**src/rtl/sequenciador_disco_pkg.sv**
```systemverilog
// Shared types for the disk-transfer sequencer: FSM state encoding.
package sequenciador_disco_pkg;

  typedef enum logic [2:0] {
    ST_IDLE = 3'd0,
    ST_REQ  = 3'd1,
    ST_WAIT = 3'd2,
    ST_DONE = 3'd3,
    ST_ERR  = 3'd4
  } state_t;

endpackage

```
**src/rtl/sequenciador_disco_if.sv**
```systemverilog
// Disk controller bus between the sequencer (master) and the disk controller (slave).
// Handshake: disk_req is a one-cycle strobe with disk_we/disk_addr/disk_wdata held stable
// until completion; disk_ack is a one-cycle completion pulse, disk_rdata valid with it.
interface disk_if #(
  parameter int ADDR_W = 16,
  parameter int DATA_W = 32
);
  logic              disk_req;
  logic              disk_we;
  logic [ADDR_W-1:0] disk_addr;
  logic [DATA_W-1:0] disk_wdata;
  logic              disk_ack;
  logic [DATA_W-1:0] disk_rdata;

  modport master (
    output disk_req, disk_we, disk_addr, disk_wdata,
    input  disk_ack, disk_rdata
  );

  modport slave (
    input  disk_req, disk_we, disk_addr, disk_wdata,
    output disk_ack, disk_rdata
  );
endinterface

```
**src/rtl/sequenciador_disco_contador_timeout.sv**
```systemverilog
// Timeout counter for the disk wait phase: clear, count-enable, expiry flag.
module contador_timeout #(
  parameter int CNT_W   = 10,
  parameter int TIMEOUT = 1023
) (
  input  logic             clk,
  input  logic             rst,
  input  logic             clear,
  input  logic             enable,
  output logic [CNT_W-1:0] count,
  output logic             expired
);

  always_ff @(posedge clk) begin
    if (rst || clear) begin
      count <= '0;
    end else if (enable) begin
      count <= count + CNT_W'(1);
    end
  end

  assign expired = (count == CNT_W'(TIMEOUT));

endmodule

```
**src/rtl/sequenciador_disco.sv**
```systemverilog
// Multi-cycle sequencer for ldk/sdk: stalls the core while one word crosses the slow
// req/ack disk interface, returns read data and flags timeouts.
module sequenciador_disco
  import sequenciador_disco_pkg::*;
#(
  parameter int ADDR_W  = 16,
  parameter int DATA_W  = 32,
  parameter int TIMEOUT = 1023,
  parameter int CNT_W   = 10
) (
  input  logic              clk,
  input  logic              rst,
  input  logic              isDisk,
  input  logic              diskWrite,
  input  logic [ADDR_W-1:0] addr,
  input  logic [DATA_W-1:0] wdata,
  output logic              stall,
  output logic              done,
  output logic              err,
  output logic [DATA_W-1:0] rdata,
  output state_t            state_dbg,
  disk_if.master            disk
);

  state_t           state, state_nx;
  logic             start;
  logic             cnt_clr, cnt_en, cnt_expired;
  logic [CNT_W-1:0] cnt;

  assign start     = isDisk | diskWrite;
  assign state_dbg = state;

  // Counter is held at zero in IDLE and counts REQ plus every WAIT cycle,
  // so it reads k during the k-th WAIT cycle.
  contador_timeout #(
    .CNT_W  (CNT_W),
    .TIMEOUT(TIMEOUT)
  ) u_timeout (
    .clk    (clk),
    .rst    (rst),
    .clear  (cnt_clr),
    .enable (cnt_en),
    .count  (cnt),
    .expired(cnt_expired)
  );

  always_ff @(posedge clk) begin
    if (rst) begin
      state <= ST_IDLE;
    end else begin
      state <= state_nx;
    end
  end

  always_comb begin
    state_nx      = state;
    stall         = 1'b0;
    done          = 1'b0;
    err           = 1'b0;
    disk.disk_req = 1'b0;
    cnt_clr       = 1'b0;
    cnt_en        = 1'b0;
    case (state)
      ST_IDLE: begin
        cnt_clr = 1'b1;
        // Combinational stall keeps the PC on the ldk/sdk in its first cycle.
        if (start) begin
          stall    = 1'b1;
          state_nx = ST_REQ;
        end
      end
      ST_REQ: begin
        stall         = 1'b1;
        disk.disk_req = 1'b1;
        cnt_en        = 1'b1;
        state_nx      = disk.disk_ack ? ST_DONE : ST_WAIT;
      end
      ST_WAIT: begin
        stall  = 1'b1;
        cnt_en = 1'b1;
        if (disk.disk_ack) begin
          state_nx = ST_DONE;
        end else if (cnt_expired) begin
          state_nx = ST_ERR;
        end
      end
      ST_DONE: begin
        done     = 1'b1;
        state_nx = ST_IDLE;
      end
      ST_ERR: begin
        err      = 1'b1;
        state_nx = ST_IDLE;
      end
      default: state_nx = ST_IDLE;
    endcase
  end

  always_ff @(posedge clk) begin
    if (rst) begin
      rdata           <= '0;
      disk.disk_we    <= 1'b0;
      disk.disk_addr  <= '0;
      disk.disk_wdata <= '0;
    end else begin
      if (state == ST_IDLE && start) begin
        disk.disk_we    <= diskWrite;
        disk.disk_addr  <= addr;
        disk.disk_wdata <= wdata;
      end
      if ((state == ST_REQ || state == ST_WAIT) && disk.disk_ack && !disk.disk_we) begin
        rdata <= disk.disk_rdata;
      end else if (state_nx == ST_ERR) begin
        rdata <= '0;
      end
    end
  end

endmodule

```
**src/flat_wrapper.sv**
```systemverilog
// flat-port wrapper written by rule: the top's interface ports become plain ports
module sequenciador_disco_flat import sequenciador_disco_pkg::*;
#(
  parameter int ADDR_W  = 16,
  parameter int DATA_W  = 32,
  parameter int TIMEOUT = 1023,
  parameter int CNT_W   = 10
)
  (clk, rst, isDisk, diskWrite, addr, wdata, stall, done, err, rdata, state_dbg, disk_disk_req, disk_disk_we, disk_disk_addr, disk_disk_wdata, disk_disk_ack, disk_disk_rdata);
  disk_if #(.ADDR_W(ADDR_W), .DATA_W(DATA_W)) disk_i ();
  input  logic clk;
  input  logic rst;
  input  logic isDisk;
  input  logic diskWrite;
  input  logic [ADDR_W-1:0] addr;
  input  logic [DATA_W-1:0] wdata;
  output logic stall;
  output logic done;
  output logic err;
  output logic [DATA_W-1:0] rdata;
  output state_t state_dbg;
  output wire logic [$bits(disk_i.disk_req)-1:0] disk_disk_req;
  output wire logic [$bits(disk_i.disk_we)-1:0] disk_disk_we;
  output wire logic [$bits(disk_i.disk_addr)-1:0] disk_disk_addr;
  output wire logic [$bits(disk_i.disk_wdata)-1:0] disk_disk_wdata;
  input wire logic [$bits(disk_i.disk_ack)-1:0] disk_disk_ack;
  input wire logic [$bits(disk_i.disk_rdata)-1:0] disk_disk_rdata;
  assign disk_disk_req = disk_i.disk_req;
  assign disk_disk_we = disk_i.disk_we;
  assign disk_disk_addr = disk_i.disk_addr;
  assign disk_disk_wdata = disk_i.disk_wdata;
  assign disk_i.disk_ack = disk_disk_ack;
  assign disk_i.disk_rdata = disk_disk_rdata;
  sequenciador_disco #(.ADDR_W(ADDR_W), .DATA_W(DATA_W), .TIMEOUT(TIMEOUT), .CNT_W(CNT_W)) u_core (.clk(clk), .rst(rst), .isDisk(isDisk), .diskWrite(diskWrite), .addr(addr), .wdata(wdata), .stall(stall), .done(done), .err(err), .rdata(rdata), .state_dbg(state_dbg), .disk(disk_i));
endmodule
```
**config.mk**
```make
export PLATFORM = asap7
export DESIGN_NAME = sequenciador_disco_flat
export DESIGN_NICKNAME = d
export VERILOG_FILES = /design/src/rtl/sequenciador_disco_pkg.sv /design/src/rtl/sequenciador_disco_if.sv /design/src/rtl/sequenciador_disco_contador_timeout.sv /design/src/rtl/sequenciador_disco.sv /design/src/flat_wrapper.sv
export SDC_FILE = /design/constraint.sdc
export NUM_CORES = 1
export LEC_CHECK = 0
export ABC_AREA = 1
export BUFFER_PORTS_ARGS = -buffer_cell BUFx4_ASAP7_75t_R
export CORE_ASPECT_RATIO = 1.4
export CORE_MARGIN = 0.75
export CORE_UTILIZATION = 45
export CORNER = TC
export CTS_CLUSTER_DIAMETER = 20
export CTS_CLUSTER_SIZE = 16
export DETAILED_ROUTE_END_ITERATION = 8
export PLACE_DENSITY_LB_ADDON = 0.15
export SYNTH_ARGS = -nofsm -noshare
export SYNTH_HDL_FRONTEND = slang
export SYNTH_HIERARCHICAL = 1
export SYNTH_MINIMUM_KEEP_SIZE = 0
export SYNTH_SLANG_ARGS = --single-unit
```
**constraint.sdc**
```tcl
# times in ps, capacitances in fF
create_clock -name clk -period 340 [get_ports clk]
set_input_delay 51 -clock clk [delete_from_list [all_inputs] [get_ports clk]]
set_output_delay 51 -clock clk [all_outputs]
set_load 5 [all_outputs]
```
==> out/metrics.yaml, run 1 <==
layout_commonest_cell: "BUFx4"
hold_class: "in -> reg"
grt_most_used_layer: "M2"
fin_tns_setup_ps: 0
ys_warn_count: 34
start_util: 0.459
grt_util_m2: 0.168
post_drt_wl_per_cell_um: 1.50
detail-route-antenna-nets: 0
cts.clk_slew.worst_paths_ps: 29
grt_use_m4: 0.0442
rsz0062_at_grt: "false"
grt_max_degree: 49
wirelength_mm: 1.19
fin_crit_sh: 0.972
fin_crit_ps: 330
clk_path_buf_depth: 2
setup_viol: 0
startpoint_type: "flip-flop"
synth_nets: 606
crit_arrival_ps: 279
ir_drop_mv: 4.15
drive_above_1_share: 0.324
fmax_mhz: 3030
ios: 173
htreeDepth: 3
path_cells: "BUFx3 -> AND3x4 -> OA21x2 -> OR2x2 -> BUFx4"
slew_viol_final: 0
powerDensity_mw_per_mm2: 10600
seqPwrFrac: 0.426
power_frac_comb: 0.329
die_w_um: 11.5
slew_headroom: 0.564
critical_path.max_stage_delay_ps: 80
clock_sinks: 94
crit_required_ps: 289
die_h_um: 15.5
power.share.switching: 0.327
synthToLayoutAreaGrowth_pct: 34.8
power_frac_clock: 0.245
vias: 4359
n_antenna_cell: 0
intPower_w: 0.000606
first_iter_violations: 41
dp_hpwl_um: 941
final_cells: 796
finalHoldViolCount: 0
fin_skew_ps: 3.75
final_net_count: 776
synth_area_um2: 63.2
num_rows: 51
cts_hold_buf: 0
dp.cells: 777
grt.overflow.total: 0
coreArea_um2: 138
layout_common_cells: "BUFx4, INVx1, DFFHQNx1"
gr-usage-m3: 0.164
cts_inserted_buffers: 9
dieArea_um2: 179
synthCells: 521
cap_violations: 0
post-place-ws_ps: 37.9
root_buffer: "BUFx4"
power.leakage_nw: 77.6
outcome: "finished clean"
cp-end-kind: "output pin"
io_buffers: 172
synth_area_per_cell_um2: 0.121
place.gp.congestion: 0.563
hold_slack_ps: 7.91
grt_pass1_wl_mm: 2.01
cp_max_fo: 4
grt_usage: 0.0848
crit_type: "reg -> out"
cts_tree: "built"
fin_ws_ps: 9.66
clk_latency_ps: 64
power.switching_w: 0.000294
dr.pass1.iters: 2
critPathSlowestCell: "DFFHQNx2"
tightest_slew_ps: 139
grt_pass1_vias: 4579
drc: 0
vias_per_cell: 5.48
## registers in the layout, indices dropped and copies added (netlist names)
register                flops
u_core/disk.disk_wdata     32
u_core/rdata               32
u_core/disk.disk_addr      16
u_core/u_timeout/count     10
u_core/state_dbg            3
u_core/disk.disk_we         1
## routing by layer
layer | wire, µm | share of wire
M2 | 444 | 0.37
M3 | 554 | 0.46
M4 | 122 | 0.10
M5 | 73 | 0.061
M6 | 0 | 0
M7 | 0 | 0
## path summary, 6_finish.rpt
kind | from | end | slack [ps] | cells after the start
worst min-delay path | wdata[14] | u_core/disk.disk_wdata[14] | 8 | 3
worst max register to register | u_core/u_timeout/count[2] | u_core/rdata[11] | 26 | 11
worst min register to register | u_core/u_timeout/count[7] | u_core/u_timeout/count[7] | 55 | 1
worst max-delay path | u_core/state_dbg[1] | stall | 10 | 5
## stage by stage
| stage | util | instance area [µm²] | power, W |
|---|---|---|---|
| finish | 0.619 | 85.2 | 0.000901 |
| detailed placement | 0.599 | 82.3 | 0.000691 |
| global placement | 0.599 | 82.3 | 0.000688 |
| CTS | 0.615 | 84.6 | 0.000903 |
| floorplan | - | 63.2 | 0.000599 |
| global route | 0.619 | 85.2 | 0.000929 |
## power groups by stage
| stage | Clock [W] | Sequential, W | Combinational, W |
|---|---|---|---|
| after floorplan | 0 | 0.000397 | 0.000203 |
| after global placement | 0 | 0.000397 | 0.000291 |
| after detailed placement | 0 | 0.000397 | 0.000293 |
| after CTS | 0.000224 | 0.000383 | 0.000295 |
| after global routing | 0.000234 | 0.000385 | 0.000310 |
| final | 0.000221 | 0.000384 | 0.000297 |
## worst max-delay path: cells and delay by family, from the launching register on
kind | cells | cell delay, ps
flip-flops | 1 | 80
buffers and inverters | 2 | 59
AO/OA/AOI/OAI | 1 | 22
AND/OR/NAND/NOR | 2 | 52
## layout make-up
class	count	area (µm²)
Tap cell	102	2.97
Multi-Input combinational cell	254	27.2
Inverter	147	6.56
Sequential cell	94	27.5
Clock buffer	13	1.97
Fill cell	768	52.4
Timing Repair Buffer	185	19.0
Clock inverter	1	0.0729
## repair_timing
item | 4_1_cts | 5_1_grt
pin swaps | 0 | 2
endpoints found under the setup margin | 1 | 1
setup buffers | 2 | 3
gates resized for setup | 2 | 7
No activity file was read; power rests on OpenSTA's default activity.
==> run 2: changes to the inputs <==
- CORE_UTILIZATION: 45 -> 40
==> run 2 against run 1 <==
  * Non-clock buffer count grew 1
  * Largest cell class unchanged
  * Design area up 0.34%
  * Flip-flop and latch count unchanged
  * Via count is 0.34% higher
  * Highest routed layer unchanged
  * Total power increased by 1.6%
  * Die area rose by 11%
  * Final cell count up 1.1%
  * Utilization decreased by 6.5 points
==> out/metrics.yaml, run 2 (same netlist as run 1, synthesis figures left out) <==
cts_tree: "built"  # unchanged
fin_skew_ps: 4.35  # was 3.75 ps
r2r_cells: 6  # was 11
grt_usage: 0.0762  # was 0.0848
grt_pass1_wl_mm: 2.00  # was 2.01 mm
cap_violations: 0  # unchanged
cp-end-kind: "output pin"  # unchanged
io_buffers: 172  # unchanged
vias: 4374  # was 4359
clk_path_buf_depth: 2  # unchanged
hold_class: "in -> reg"  # unchanged
final_net_count: 777  # was 776
die_h_um: 16.4  # was 15.5 µm
powerDensity_mw_per_mm2: 10700  # was 10600 mW/mm²
fin_crit_sh: 0.950  # was 0.972
n_antenna_cell: 0  # unchanged
fin_crit_ps: 323  # was 330 ps
htreeDepth: 3  # unchanged
rsz0062_at_grt: "false"  # unchanged
cts.clk_slew.worst_paths_ps: 29  # about the same
drive_above_1_share: 0.321  # was 0.324
layout_common_cells: "BUFx4, INVx1, DFFHQNx1"  # unchanged
m4WireLength_um: 136  # was 122 µm
first_iter_violations: 54  # was 41
crit_type: "reg -> out"  # unchanged
post_drt_wl_per_cell_um: 1.49  # was 1.50 µm
fin_tns_setup_ps: 0  # unchanged
wirelength_mm: 1.20  # was 1.19 mm
grt_pass1_vias: 4518  # was 4579
vias_per_cell: 5.43  # was 5.48
root_buffer: "BUFx4"  # unchanged
ir_drop_mv: 4.18  # was 4.15 mV
cp_max_fo: 4  # unchanged
finalHoldViolCount: 0  # unchanged
slew_viol_final: 0  # unchanged
start_util: 0.410  # was 0.459
gr-usage-m3: 0.154  # was 0.164
grt.overflow.total: 0  # unchanged
clock_sinks: 94  # unchanged
drt-m2-wl_um: 433  # was 444 µm
dr.pass1.iters: 3  # was 2
coreArea_um2: 154  # was 138 µm²
wl_m3_um: 565  # was 554 µm
outcome: "finished clean"  # unchanged
dieArea_um2: 198  # was 179 µm²
setup_viol: 0  # unchanged
cts_inserted_buffers: 9  # unchanged
detail-route-antenna-nets: 0  # unchanged
fmax_mhz: 3100  # was 3030 MHz
crit_required_ps: 289  # about the same
crit_arrival_ps: 272  # was 279 ps
r2r_slack_ps: 35  # was 26 ps
synthToLayoutAreaGrowth_pct: 35.2  # was 34.8%
drc: 0  # unchanged
grt_util_m2: 0.148  # was 0.168
holdPathStages: 3  # unchanged
clk_latency_ps: 65  # was 64 ps
power.leakage_nw: 78.0  # was 77.6 nW
layout_commonest_cell: "BUFx4"  # unchanged
dp_hpwl_um: 943  # was 941 µm
die_w_um: 12.1  # was 11.5 µm
tightest_slew_ps: 185  # was 139 ps
grt_most_used_layer: "M3"  # was M2
hold_slack_ps: 8.17  # was 7.91 ps
reg_top3: "u_core/disk.disk_wdata x32, u_core/rdata x32, u_core/disk.disk_addr x16"  # unchanged
num_rows: 54  # was 51
ios: 173  # unchanged
grt_use_m4: 0.0431  # was 0.0442
slew_headroom: 0.421  # was 0.564
startpoint_type: "flip-flop"  # unchanged
place.gp.congestion: 0.564  # was 0.563
grt_max_degree: 77  # was 49
-- run 2: changes by cell type in the layout (fill, tap and decap cells not counted), moves of 2 or more --
cell      previous run  this run
NAND3x1              1         3
DFFHQNx2             3         1
BUFx4f               0         3
BUFx6f               5         2
NAND3x2              2         0
BUFx3                8        10
INVx2                3         5
INVx3                4         1
DFFHQNx1            91        93
-- run 2: report_power, final --
part	total (W)	switching [W]	internal [W]
logic	0.000296	0.000178	0.000118
clock network	0.000237	0.000112	0.000125
registers	0.000383	0.00000994	0.000373
total	0.000916	0.000300	0.000616
-- run 2: per-stage QoR --
stage | util | power, W | worst slack [ps] | instance area [µm²] | instances
after CTS | 0.553 | 0.000920 | 2.16 | 85.3 | 803
after detailed placement | 0.536 | 0.000691 | 45.2 | 82.7 | 784
final | 0.554 | 0.000916 | 17.0 | 85.5 | 805
after global placement | 0.536 | 0.000689 | 48.1 | 82.7 | 784
after global routing | 0.554 | 0.000945 | 4.99 | 85.5 | 805
after floorplan | - | 0.000599 | 49.1 | 63.2 | 521
-- run 2: timing repair --
action	CTS	global route
endpoints found under the setup margin	1	1
hold buffers	0	0
gates cloned	0	0
setup buffers	3	2
pin swaps	0	1
resized for setup	2	2
-- run 2: final cells by class --
class / count / area, µm²
inverter: 147 / 6.55
clock buffer: 14 / 2.14
tap: 108 / 3.15
sequential: 94 / 27.4
multi-input combinational: 254 / 26.9
fill: 819 / 68.8
clock inverter: 2 / 0.175
timing repair buffer: 186 / 19.1
-- run 2: critical path, stage by stage (launching register included) --
cell and delay [ps]:
DFFHQNx1 73, INVx2 17, NAND3x1 23, AND2x2 29
INVx4 9, OR2x2 24, BUFx4 31
-- run 2: final timing paths --
check,startpoint,to
worst max-delay path,u_core/state_dbg[0],stall
worst min-delay path,addr[7],u_core/disk.disk_addr[7]
worst max register to register,u_core/state_dbg[2],u_core/disk.disk_wdata[13]
worst min register to register,u_core/u_timeout/count[7],u_core/u_timeout/count[7]
-- run 2: per-layer routing --
layer	vias up	part of all wire
M4	80	0.11
M7	-	0
M1	1894	-
M6	0	0
M5	0	0.053
M3	227	0.47
M2	2173	0.36
==> run 3: changes to the inputs <==
==> constraint.sdc (replaced) <==
# times in ps, capacitances in fF
create_clock -name clk -period 340 [get_ports clk]
set_input_delay 51 -clock clk [delete_from_list [all_inputs] [get_ports clk]]
set_output_delay 51 -clock clk [all_outputs]
set_load 2 [all_outputs]
==> run 3 against run 2 <==
  * Utilization shrank 0.30 points
  * Clock skew is 0.061 ps lower
  * Largest cell class unchanged
  * Non-clock buffer count stayed put
  * Sequential share of layout area increased by 0.19 points
  * Clock-buffer cell count fell by 3
  * Critical path depth unchanged
  * Largest power group unchanged
  * Flip-flop and latch count unchanged
  * Wire length hardly changed
  * Global-route usage about the same
==> out/metrics.yaml, run 3 (same netlist as run 1, synthesis figures left out) <==
fin_skew_ps: 4.29  # was 4.35 ps
path_cells: "INVx2 -> NAND3x2 -> AND2x2 -> INVx3 -> OR2x2 -> BUFx4"  # was INVx2 -> NAND3x1 -> AND2x2 -> INVx4 -> OR2x2 -> BUFx4
fin_ws_ps: 14.0  # was 17.0 ps
first_iter_violations: 89  # was 54
dp_hpwl_um: 958  # was 943 µm
powerDensity_mw_per_mm2: 9700  # was 10700 mW/mm²
rsz0062_at_grt: "false"  # unchanged
drc: 0  # unchanged
start_util: 0.410  # unchanged
dieArea_um2: 198  # unchanged
root_buffer: "BUFx4"  # unchanged
setup_viol: 0  # unchanged
wl_m3_um: 566  # was 565 µm
critPathSlowestCell: "DFFHQNx1"  # unchanged
m4WireLength_um: 138  # was 136 µm
final_core_util: 0.551  # was 0.554
io_buffers: 172  # unchanged
slew_headroom: 0.560  # was 0.421
power_w: 0.000824  # was 0.000916 W
cts.clk_slew.worst_paths_ps: 30  # was 29 ps
ir_drop_mv: 3.60  # was 4.18 mV
layout_commonest_cell: "BUFx4"  # unchanged
grt_usage: 0.0763  # was 0.0762
crit_arrival_ps: 275  # was 272 ps
detail-route-antenna-nets: 0  # unchanged
reg_top3: "u_core/disk.disk_wdata x32, u_core/rdata x32, u_core/disk.disk_addr x16"  # unchanged
final_net_count: 777  # unchanged
grt.overflow.total: 0  # unchanged
fin_tns_setup_ps: 0  # unchanged
crit_required_ps: 289  # about the same
wirelength_mm: 1.20  # about the same
cp-end-kind: "output pin"  # unchanged
slew_viol_final: 0  # unchanged
clk_path_buf_depth: 2  # unchanged
vias: 4314  # was 4374
outcome: "finished clean"  # unchanged
cts_hold_buf: 0  # unchanged
post_drt_wl_per_cell_um: 1.49  # about the same
startpoint_type: "flip-flop"  # unchanged
post_dp_cell_area_um2: 82.7  # about the same
num_rows: 54  # unchanged
crit_type: "reg -> out"  # unchanged
final-seq-area_um2: 27.4  # about the same
post-place-ws_ps: 43.6  # was 45.2 ps
cp_top_family: "flip-flops"  # was simple AND/OR/NAND/NOR gates
fin_crit_ps: 326  # was 323 ps
die_h_um: 16.4  # unchanged
fill_cells: 855  # was 819
stdcell_area_um2: 85.0  # was 85.5 µm²
critical_path.max_stage_delay_ps: 74  # was 73 ps
finalHoldViolCount: 0  # unchanged
ios: 173  # unchanged
layout_common_cells: "BUFx4, INVx1, DFFHQNx1"  # unchanged
highest_layer: "M5"  # unchanged
cap_violations: 0  # unchanged
grt_pass1_vias: 4498  # was 4518
cp_num_buf_inv: 3  # unchanged
dr.pass1.iters: 3  # unchanged
multi_input_area_um2: 27.0  # was 26.9 µm²
cts_inserted_buffers: 9  # unchanged
vias_per_cell: 5.36  # was 5.43
cts_tree: "built"  # unchanged
coreArea_um2: 154  # unchanged
drive_above_1_share: 0.324  # was 0.321
place.gp.congestion: 0.562  # was 0.564
drt-m2-wl_um: 428  # was 433 µm
grt_pass1_wl_mm: 2.00  # about the same
grt_max_degree: 53  # was 77
htreeDepth: 3  # unchanged
synthToLayoutAreaGrowth_pct: 34.5  # was 35.2%
cp_max_fo: 7  # was 4
power.leakage_nw: 77.3  # was 78.0 nW
n_antenna_cell: 0  # unchanged
die_w_um: 12.1  # unchanged
clock_sinks: 94  # unchanged
fin_crit_sh: 0.959  # was 0.950
hold_class: "in -> reg"  # unchanged
fmax_mhz: 3070  # was 3100 MHz
tightest_slew_ps: 141  # was 185 ps
clk_latency_ps: 65  # about the same
-- run 3: power breakdown --
| part | total (W) | internal [W] | switching (W) | leakage [nW] |
|---|---|---|---|---|
| logic | 0.000256 | 0.000116 | 0.000140 | 54.1 |
| registers | 0.000383 | 0.000373 | 0.00000996 | 21.2 |
| clock network | 0.000185 | 0.0000679 | 0.000117 | 1.99 |
| total | 0.000824 | 0.000556 | 0.000268 | 77.3 |
-- run 3: area by class of cell --
cell class	count	share of cell area
Timing Repair Buffer	186	0.226
Clock inverter	5	0.00600
Tap cell	108	0.0370
Clock buffer	11	0.0136
Inverter	147	0.0768
Multi-Input combinational cell	254	0.318
Sequential cell	94	0.323
-- run 3: per-layer routing --
metal / vias to the layer above / global-route usage
M1: 1893 / -
M2: 2121 / 0.148
M3: 218 / 0.153
M4: 82 / 0.0441
M5: 0 / 0.0299
M6: 0 / 0
M7: - / 0
-- run 3: timing repair --
action	CTS	global route
setup buffers	0	4
endpoints found under the setup margin	1	1
pin swaps	0	1
resized for setup	2	3
-- run 3: path summary, 6_finish.rpt --
| path | from | to | slack [ps] | depth (start not counted) |
|---|---|---|---|---|
| hold / removal | addr[0] | u_core/disk.disk_addr[0] | 8 | 3 |
| hold reg to reg | u_core/u_timeout/count[7] | u_core/u_timeout/count[7] | 53 | 1 |
| setup / recovery | u_core/state_dbg[0] | stall | 14 | 6 |
| setup reg to reg | u_core/u_timeout/count[2] | u_core/rdata[19] | 37 | 11 |
-- run 3: stage by stage --
stage                     hold slack, ps  std cells
final                               7.87        805
after global routing                2.45        805
after CTS                           5.42        801
after detailed placement            54.3        785
after global placement              53.7        785
after floorplan                     52.5        521
-- run 3: tightest hold or removal path: cells and delay by family --
| kind | cells | cell delay (ps) |
|---|---|---|
| AO/OA/AOI/OAI | 1 | 9 |
| buffers and inverters | 2 | 30 |
